File: src/rtl/flow_ctrl_unit.sv
// Program-flow sequencer: owns PC and status register, runs TRAP/NOP/JMP/JZ/JS/JZS/LSR/XSR.
// Latency: all effects 1 cycle after accept; op_ready low in TRAP/reset, source holds op. Option: FLOW_BRANCH_COUNT_EN.
module flow_ctrl_unit #(
  parameter int                ADDR_W      = 20,
  parameter logic [ADDR_W-1:0] RESET_PC    = 20'h00000,
  parameter logic [ADDR_W-1:0] TRAP_VECTOR = 20'hFFF00
) (
  input  logic              clk,
  input  logic              rst,
  input  logic              op_valid,
  output logic              op_ready,
  input  logic [2:0]        op_code,
  input  logic [ADDR_W-1:0] op_target,
  input  logic [3:0]        op_imm,
  input  logic              alu_valid,
  input  logic              alu_zero,
  input  logic              alu_sign,
  input  logic              alu_carry,
  output logic [ADDR_W-1:0] pc,
  output logic [3:0]        status,
  output logic              branch_taken,
  output logic              trap_active,
  input  logic              trap_ack
`ifdef FLOW_BRANCH_COUNT_EN
  ,
  output logic [15:0]       branch_count
`endif
);

  typedef enum logic {RUN = 1'b0, TRAP = 1'b1} state_t;

  localparam logic [2:0] OP_TRAP = 3'd0;
  localparam logic [2:0] OP_JMP  = 3'd2;
  localparam logic [2:0] OP_JZ   = 3'd3;
  localparam logic [2:0] OP_JS   = 3'd4;
  localparam logic [2:0] OP_JZS  = 3'd5;
  localparam logic [2:0] OP_LSR  = 3'd6;
  localparam logic [2:0] OP_XSR  = 3'd7;

  state_t            state, state_nxt;
  logic [ADDR_W-1:0] pc_nxt, pc_inc, epc, epc_nxt;
  logic [3:0]        status_nxt;
  logic              branch_nxt;
  logic              accept;
  logic              cond;

  assign op_ready    = (state == RUN) && !rst;
  assign accept      = op_valid && op_ready;
  assign pc_inc      = pc + ADDR_W'(1);
  assign trap_active = (state == TRAP);

  // Branch conditions look only at the registered SR, never at same-cycle ALU flags.
  always_comb begin
    cond = 1'b0;
    case (op_code)
      OP_JMP:  cond = 1'b1;
      OP_JZ:   cond = status[0];
      OP_JS:   cond = status[1];
      OP_JZS:  cond = status[0] | status[1];
      default: cond = 1'b0;
    endcase
  end

  always_comb begin
    state_nxt  = state;
    pc_nxt     = pc;
    epc_nxt    = epc;
    status_nxt = status;
    branch_nxt = 1'b0;
    if (alu_valid)
      status_nxt[2:0] = {alu_carry, alu_sign, alu_zero};
    case (state)
      RUN: begin
        if (accept) begin
          case (op_code)
            OP_TRAP: begin
              epc_nxt   = pc_inc;
              pc_nxt    = TRAP_VECTOR;
              state_nxt = TRAP;
            end
            OP_JMP, OP_JZ, OP_JS, OP_JZS: begin
              if (cond) begin
                pc_nxt     = op_target;
                branch_nxt = 1'b1;
              end else begin
                pc_nxt = pc_inc;
              end
            end
            // SR writes override the ALU flag update on all four bits.
            OP_LSR: begin
              pc_nxt     = pc_inc;
              status_nxt = op_imm;
            end
            OP_XSR: begin
              pc_nxt     = pc_inc;
              status_nxt = status ^ op_imm;
            end
            default: pc_nxt = pc_inc;
          endcase
        end
      end
      TRAP: begin
        if (trap_ack) begin
          pc_nxt    = epc;
          state_nxt = RUN;
        end
      end
      default: state_nxt = RUN;
    endcase
  end

  always_ff @(posedge clk) begin
    if (rst) begin
      state        <= RUN;
      pc           <= RESET_PC;
      epc          <= '0;
      status       <= 4'b0000;
      branch_taken <= 1'b0;
    end else begin
      state        <= state_nxt;
      pc           <= pc_nxt;
      epc          <= epc_nxt;
      status       <= status_nxt;
      branch_taken <= branch_nxt;
    end
  end

`ifdef FLOW_BRANCH_COUNT_EN
  always_ff @(posedge clk) begin
    if (rst)
      branch_count <= 16'h0000;
    else if (branch_taken && (branch_count != 16'hFFFF))
      branch_count <= branch_count + 16'd1;
  end
`endif

endmodule
File: config.mk
export PLATFORM = ihp-sg13g2
export DESIGN_NAME = flow_ctrl_unit
export DESIGN_NICKNAME = d
export VERILOG_FILES = /design/src/rtl/flow_ctrl_unit.sv
export SDC_FILE = /design/constraint.sdc
export NUM_CORES = 1
export LEC_CHECK = 0
export BUFFER_PORTS_ARGS = -buffer_cell sg13g2_buf_4
export CAP_MARGIN = 20
export CELL_PAD_IN_SITES_DETAIL_PLACEMENT = 0
export CELL_PAD_IN_SITES_GLOBAL_PLACEMENT = 1
export CORE_UTILIZATION = 44
export DETAILED_ROUTE_END_ITERATION = 6
export GPL_ROUTABILITY_DRIVEN = 0
export PLACE_DENSITY = 0.81
export SYNTH_ARGS = -nofsm -noshare
export SYNTH_HDL_FRONTEND = slang
export SYNTH_SLANG_ARGS = --single-unit
File: constraint.sdc
create_clock -name clk -period 2 [get_ports clk]
set_clock_uncertainty 0.05 [all_clocks]
set_input_delay 0.3 -clock clk [delete_from_list [all_inputs] [get_ports clk]]
set_output_delay 0.3 -clock clk [all_outputs]
set_load 0.01 [all_outputs]
==> results of run 1 <==
==> state kept, by name (all words and copies together) (netlist names) <==
name,count
branch_taken,1
epc,20
pc,20
status,4
trap_active,1
==> per-layer routing <==
layer	global-route usage, %	part of all wire, %
Metal2	21.23	53
Metal5	0	0
Metal3	13.33	45
Metal4	0.04259	2.7
==> synth_stat cells <==
library cell and instances:
dfrbpq_1 46, nor2_1 45, o21ai_1 35, nand2_1 32, a21oi_1 31, inv_1 26
buf_1 22, nand3_1 22, nor3_1 18, a221oi_1 16, nand4_1 12, a21o_1 10
nand3b_1 10, nor4_1 10, xnor2_1 10, xor2_1 7, mux2_1 6, nand2b_1 6
and2_1 4, a22oi_1 3, and4_1 3, buf_2 3, nor2b_1 3, or3_1 3
and3_1 2, buf_4 2, a21o_2 1, a21oi_2 1, nor2_2 1, nor4_2 1
or2_1 1, tiehi 1
==> final cells by class <==
type,instances,area (um^2)
multi-input combinational,293,2930
inverter,26,141.5
sequential,46,2253
tie,46,333.8
clock inverter,2,10.89
timing repair buffer,101,1178
clock buffer,9,130.6
fill,713,5282
==> per-stage QoR <==
stage,hold slack [ns],cell area (um^2),cells,total power [mW]
floorplan,0.2316,5875,438,1.503
global placement,0.2472,6837,512,1.646
detailed placement,0.2461,6837,512,1.648
CTS,0.1699,6978,523,2.034
global route,0.1561,6978,523,2.108
finish,0.1790,6978,523,2.020
==> kinds of logic after synthesis <==
| family | Yosys count |
|---|---|
| flip-flops | 46 |
| multiplexers | 6 |
| buffers and inverters | 53 |
| XOR/XNOR | 17 |
| AO/OA/AOI/OAI | 97 |
| other | 1 |
| AND/OR/NAND/NOR | 173 |
==> path summary, 6_finish.rpt <==
| path | startpoint | end | slack (ns) | cells past startpoint |
|---|---|---|---|---|
| setup / recovery | pc[1] | pc[11] | 0.51 | 6 |
| hold / removal | alu_sign | status[1] | 0.18 | 3 |
| setup reg to reg | pc[1] | pc[11] | 0.51 | 6 |
| hold reg to reg | epc[2] | epc[2] | 0.26 | 2 |
==> worst max-delay path: cells and delay by family, from the launching register on <==
family                 cells  cell delay [ns]
AO/OA/AOI/OAI              1             0.10
XOR/XNOR                   1             0.18
buffers and inverters      1             0.16
flip-flops                 1             0.27
multiplexers               1             0.13
AND/OR/NAND/NOR            2             0.49
==> power breakdown <==
| part | switching (mW) | total [mW] | internal [mW] |
|---|---|---|---|
| combinational | 0.154 | 0.297 | 0.143 |
| sequential | 0.0371 | 1.34 | 1.30 |
| clock | 0.219 | 0.388 | 0.169 |
| total | 0.410 | 2.02 | 1.61 |
==> out/metrics.cfg, run 1 <==
[run_status]
run_status=finished clean

[yosys]
yosys_warnings=1
netlist_area_um2=5548
synth_xor_area_share_pct=4.447
yosys_register_bits=46
synth_cells=393
synth_comb_area_leader=simple AND/OR/NAND/NOR gates
synth_area_leaders=dfrbpq_1, nor2_1, o21ai_1
ys_seq_area_share_pct=40.62
synth_top_cell_by_area=dfrbpq_1
ys_types=32
yosys.area_share.simple_pct=28.03
synth_compound_area_share_pct=18.38
syn_area_per_cell_um2=14.12
yosys.area.top_type_share_pct=40.62
synthMuxAreaShare_pct=1.962

[routing]
wl_metal2_mm=6.865
dr_wl_metal3_mm=5.831
vias_per_cell=5.987
route.metal4.wl_um=358
drtIter0Drc=172
drt-pass1-iter-count=4
routed_wirelength_mm=13.06
avgRoutedWirePerCell_um=24.96
vias=3131
drc=0
ant_nets=0

[clock_network]
cts_resized=0
h-tree-depth=3
cts_tree=done
cts_root_buffer=buf_4
cts_buffers=9
worstSkewPairLatency_ns=0.24
cts.clk_slew.worst_paths_ns=0.05
cts.sinks=46
cts_setup_buffers=0
clk_path_buf_depth=2
cts_hold_buf=0

[floorplanning]
dieArea_um2=21700
row_count=29
core_um2=12260
die_w_um=147.3
start_util_pct=45.26
ios=62
n_tap_cell=0
fp.dieH_um=147.3

[hold_path]
worst_hold_path_type=in2reg

[timing]
setup_viol_count_final=0
fmax_mhz=673.0
final.period_utilization_pct=74.29
rsz0062_at_grt=false
maxSlewHeadroom_pct=85.16
final.setup.worst_slack_ns=0.5141
finalHoldViolCount=0
period_minus_slack_ns=1.486
drv_fanout=0
finalSetupTns_ns=0
slew_violations=0
tightest_slew_ns=0.3722

[final_layout]
final_cell_mix=buf_4, dfrbpq_1, tiehi, nor2_1, buf_1
synthToLayoutAreaGrowth_pct=25.77
nets=558
drive_gt1_share_pct=14.34
layout_commonest_cell=buf_4
post-route-util_pct=56.92
num_antenna_cells=0

[setup_path]
crit_arrival_ns=1.55
crit_path_start_kind=register
required_ns=2.07
crit_path_end_kind=register
slowest_stage=nor3_1
cp_max_fo=7
critical-path-max-stage-delay_ns=0.28
path_class=reg2reg
cp_cell_sequence=nand4_1, buf_1, nor3_1, xnor2_1, mux2_1, a21o_1

[grt]
grt_pass1_vias=3209
overflow=0
antenna_found_initial=0
grt_pass1_wl_mm=20.64
grt_max_degree=9
track_usage_pct=8.418

[flow_run]
cap_violations=0

[power]
p_leak_nw=359.8
irDropWorstVdd_mv=3.534
power_density_nw_per_um2=289.5

[place]
port_buffers=61
hpwl_mm=10.39
pre_cts_ws_ns=0.3263

Power figures use the tool's default switching activity.
==> inputs of run 2 (changes only) <==
--- a/config.mk
+++ b/config.mk
@@ -9,10 +9,10 @@
 export CAP_MARGIN = 20
 export CELL_PAD_IN_SITES_DETAIL_PLACEMENT = 0
 export CELL_PAD_IN_SITES_GLOBAL_PLACEMENT = 1
-export CORE_UTILIZATION = 44
+export CORE_UTILIZATION = 40
 export DETAILED_ROUTE_END_ITERATION = 6
 export GPL_ROUTABILITY_DRIVEN = 0
-export PLACE_DENSITY = 0.81
+export PLACE_DENSITY = 0.78
 export SYNTH_ARGS = -nofsm -noshare
 export SYNTH_HDL_FRONTEND = slang
 export SYNTH_SLANG_ARGS = --single-unit
==> constraint.sdc (replaced) <==
create_clock -name clk -period 1.2 [get_ports clk]
set_clock_uncertainty 0.05 [all_clocks]
set_input_delay 0.18 -clock clk [delete_from_list [all_inputs] [get_ports clk]]
set_output_delay 0.18 -clock clk [all_outputs]
set_load 0.01 [all_outputs]
==> out/metrics.cfg, run 2 (synthesis gave the netlist of run 1 again) <==
[floorplanning]
core_um2=13280
die_w_um=152.8
ios=62
dieArea_um2=23340
n_tap_cell=0
start_util_pct=41.78
fp.dieH_um=152.8
row_count=30

[timing]
period_minus_slack_ns=1.259
final.period_utilization_pct=104.9
rsz0062_at_grt=true
tightest_slew_ns=0.4158
maxSlewHeadroom_pct=83.42
fmax_mhz=794.4
drv_fanout=0
finalHoldViolCount=0
final.setup.worst_slack_ns=-0.05876
slew_violations=0
setup_viol_count_final=16

[clock_network]
worstSkewPairLatency_ns=0.24
cts_buffers=9
cts.clk_slew.worst_paths_ns=0.05
h-tree-depth=3
clk_path_buf_depth=2
cts.sinks=46
cts_root_buffer=buf_4
cts_hold_buf=0
cts_tree=done

[power]
power_density_nw_per_um2=448.9
p_total_mw=3.521
irDropWorstVdd_mv=8.809
p_leak_nw=377.4

[routing]
vias=3438
drtIter0Drc=229
vias_per_cell=5.788
drt-pass1-iter-count=4
ant_nets=0
avgRoutedWirePerCell_um=23.50
routed_wirelength_mm=13.96
drc=0

[final_layout]
multiInputGateArea_um2=3034
num_antenna_cells=0
nets=624
final_cell_mix=buf_4, buf_1, tiehi, nor2_1, dfrbpq_1
reg_top3=epc: 20 flops, pc: 20 flops, status: 4 flops
design_area_um2=7842
synthToLayoutAreaGrowth_pct=41.33
seq_area_um2=2268
layout_commonest_cell=buf_4
drive_gt1_share_pct=22.73
fillers=773

[place]
dpl_cell_area_um2=7417
port_buffers=61
hpwl_mm=11.02

[grt]
grt_pass1_wl_mm=21.90
antenna_found_initial=0
overflow=0
grt_max_degree=9
grt_pass1_vias=3398
track_usage_pct=8.166

[setup_path]
crit_arrival_ns=1.34
crit_path_start_kind=register
crit_path_end_kind=register
required_ns=1.28
cp_max_fo=4
path_class=reg2reg

[flow_run]
cap_violations=0

[run_status]
run_status=complete, but fails checks
violations=setup timing

[hold_path]
worst_hold_path_type=in2reg

run 2: final timing paths:
path,from,endpoint,slack (ns),cells after the start
setup reg to reg,pc[0],pc[10],-0.06,9
hold / removal,alu_carry,status[2],0.06,3
hold reg to reg,epc[2],epc[2],0.26,2
setup / recovery,pc[0],pc[10],-0.06,9
run 2: timing repair:
action	in CTS	in global routing
resized for setup	12	20
hold endpoints to repair	0	0
pin swaps	12	23
setup buffers	5	5
endpoints found under the setup margin	19	34
run 2: area by class of cell:
cell class | instances | share of cell area [%]
flip-flops and latches | 46 | 28.92
repair buffers | 167 | 24.06
clock inverters | 2 | 0.1388
clock buffers | 14 | 2.129
inverters | 26 | 1.805
multi-input cells | 293 | 38.69
tie cells | 46 | 4.257
run 2: through the flow:
stage	TNS, ns	instances	utilization, %	hold WS, ns	worst slack [ns]
final	-0.3715	594	59.04	0.05867	-0.05876
after global routing	-2.854	594	59.04	0.03628	-0.1673
after CTS	-0.4098	589	57.94	0.04648	-0.05281
after detailed placement	-0.8038	568	55.85	0.2474	-0.09587
after global placement	-0.6526	568	55.85	0.2456	-0.07563
after floorplan	-0.7138	438	-	0.2316	-0.1340
run 2: metal layers:
| metal | part of all wire [%] | track usage [%] | wire length (um) | vias up |
|---|---|---|---|---|
| Metal1 | - | - | - | 1782 |
| Metal2 | 51 | 20.45 | 7186 | 1556 |
| Metal3 | 45 | 12.92 | 6269 | 100 |
| Metal4 | 3.6 | 0.2150 | 502 | 0 |
| Metal5 | 0 | 0 | 0 | - |
run 2: critical path: stages (launching register included):
cell and delay, ns:
dfrbpq_1 0.19, nand4_1 0.11, buf_4 0.11, buf_1 0.08
buf_8 0.08, buf_2 0.08, nor4_2 0.12, xnor2_1 0.14
nand2_1 0.07, a21o_1 0.12
run 2: report_power, final:
group          internal (mW)  switching [mW]
combinational          0.301           0.303
sequential              2.17          0.0386
clock                  0.328           0.382
==> inputs of run 3 (changes only) <==
--- a/config.mk
+++ b/config.mk
@@ -13,6 +13,7 @@
 export DETAILED_ROUTE_END_ITERATION = 6
 export GPL_ROUTABILITY_DRIVEN = 0
 export PLACE_DENSITY = 0.78
+export RECOVER_POWER = 100
 export SYNTH_ARGS = -nofsm -noshare
 export SYNTH_HDL_FRONTEND = slang
 export SYNTH_SLANG_ARGS = --single-unit
==> out/metrics.cfg, run 3 (synthesis gave the netlist of run 1 again) <==
[power]
irDropWorstVdd_mv=10.67
p_total_mw=3.500
p_leak_nw=375.8
power_density_nw_per_um2=449.0

[timing]
final.setup.worst_slack_ns=-0.07422
final.period_utilization_pct=106.2
rsz0062_at_grt=true
slew_violations=0
finalSetupTns_ns=-0.7409
tightest_slew_ns=0.4095
drv_fanout=0
period_minus_slack_ns=1.274
setup_viol_count_final=25
maxSlewHeadroom_pct=83.67
fmax_mhz=784.8
finalHoldViolCount=0

[hold_path]
hold_path_depth=3
worst_hold_path_type=in2reg

[final_layout]
multiInputGateArea_um2=3030
reg_top3=epc: 20 flops, pc: 20 flops, status: 4 flops
seq_area_um2=2264
fin_cells=594
post-route-util_pct=58.70
drive_gt1_share_pct=18.86
synthToLayoutAreaGrowth_pct=40.52
num_antenna_cells=0
final_cell_mix=buf_1, buf_4, tiehi, nor2_1, dfrbpq_1
fillers=782
design_area_um2=7796
layout_commonest_cell=buf_1
nets=624

[grt]
grt_max_degree=9
grt_pass1_vias=3398
track_usage_pct=8.166
grt_pass1_wl_mm=21.90
overflow=0
antenna_found_initial=0

[setup_path]
cpLargestDelayFamily=simple AND/OR/NAND/NOR gates
path_class=reg2reg
crit_path_end_kind=register
reg2reg_slack_ns=-0.07
crit_path_start_kind=register
required_ns=1.27
crit_path_start=pc[9]
crit_arrival_ns=1.35
reg2reg_from=pc[9]
cp_max_fo=3
crit_end=pc[15]
path_depth=7
path_buf_inv=2
cp_cell_sequence=buf_2, nand4_1, nor3_2, buf_2, nand3b_1, a221oi_1, nand3b_1
critical-path-max-stage-delay_ns=0.22
slowest_stage=dfrbpq_1
ff2ff_path_depth=7
r2r-end=pc[15]

[routing]
ant_nets=0
drt-pass1-iter-count=6
avgRoutedWirePerCell_um=23.51
drtIter0Drc=264
vias_per_cell=5.751
vias=3416
routed_wirelength_mm=13.97
drc=0

[flow_run]
cap_violations=0

[clock_network]
h-tree-depth=3
cts.clk_slew.worst_paths_ns=0.05
cts_tree=done
cts_buffers=9
clk_path_buf_depth=2
cts_hold_buf=0
worstSkewPairLatency_ns=0.24
cts.sinks=46
cts_root_buffer=buf_4

[floorplanning]
core_um2=13280
dieArea_um2=23340
n_tap_cell=0
die_w_um=152.8
ios=62
start_util_pct=41.78
row_count=30
fp.dieH_um=152.8

[run_status]
violations=setup timing
run_status=complete, but fails checks

[place]
dp.cells=568
hpwl_mm=11.02
dpl_cell_area_um2=7417
port_buffers=61

[run 3: metal layers]
layer	share of wire, %	wire length [um]	vias up	global-route usage [%]
Metal5	0	0	-	0
Metal4	4.0	558	0	0.2150
Metal3	45	6267	106	12.92
Metal2	51	7142	1528	20.45
Metal1	-	-	1782	-
[run 3: cell type report]
cell class,count,area share [%]
tie,46,4.282
clock buffer,14,2.141
sequential,46,29.04
clock inverter,2,0.1396
inverter,26,1.815
multi-input combinational,293,38.86
timing repair buffer,167,23.71
[run 3: metrics by stage]
step	hold slack [ns]	setup slack (ns)
2_1_floorplan	0.2316	-0.1340
3_3_place_gp	0.2456	-0.07563
3_5_place_dp	0.2474	-0.09587
4_1_cts	0.04648	-0.05281
5_1_grt	0.03628	-0.1855
6_report	0.05875	-0.07422
[run 3: tightest hold or removal path: stages]
cell	delay [ns]
buf_4	0.06
nand2_1	0.03
a21oi_1	0.05
[run 3: where the power goes]
part / switching (mW) / internal, mW / total, mW
sequential: 0.0376 / 2.17 / 2.20
clock: 0.381 / 0.328 / 0.709
combinational: 0.301 / 0.287 / 0.588
total: 0.719 / 2.78 / 3.50
[run 3: worst min-delay path by stage]
stage	slack (ns)	endpoint	start
after floorplan	0.23	epc[2]	epc[2]
after global placement	0.25	epc[3]	epc[3]
after detailed placement	0.25	epc[2]	epc[2]
after CTS	0.05	status[1]	alu_sign
after global routing	0.04	status[2]	alu_carry
final	0.06	status[2]	alu_carry
[run 3: what timing repair did]
item / 4_1_cts / 5_1_grt
pin swaps: 12 / 23
setup buffers: 5 / 5
setup endpoints to repair: 19 / 34
resized for setup: 12 / 20
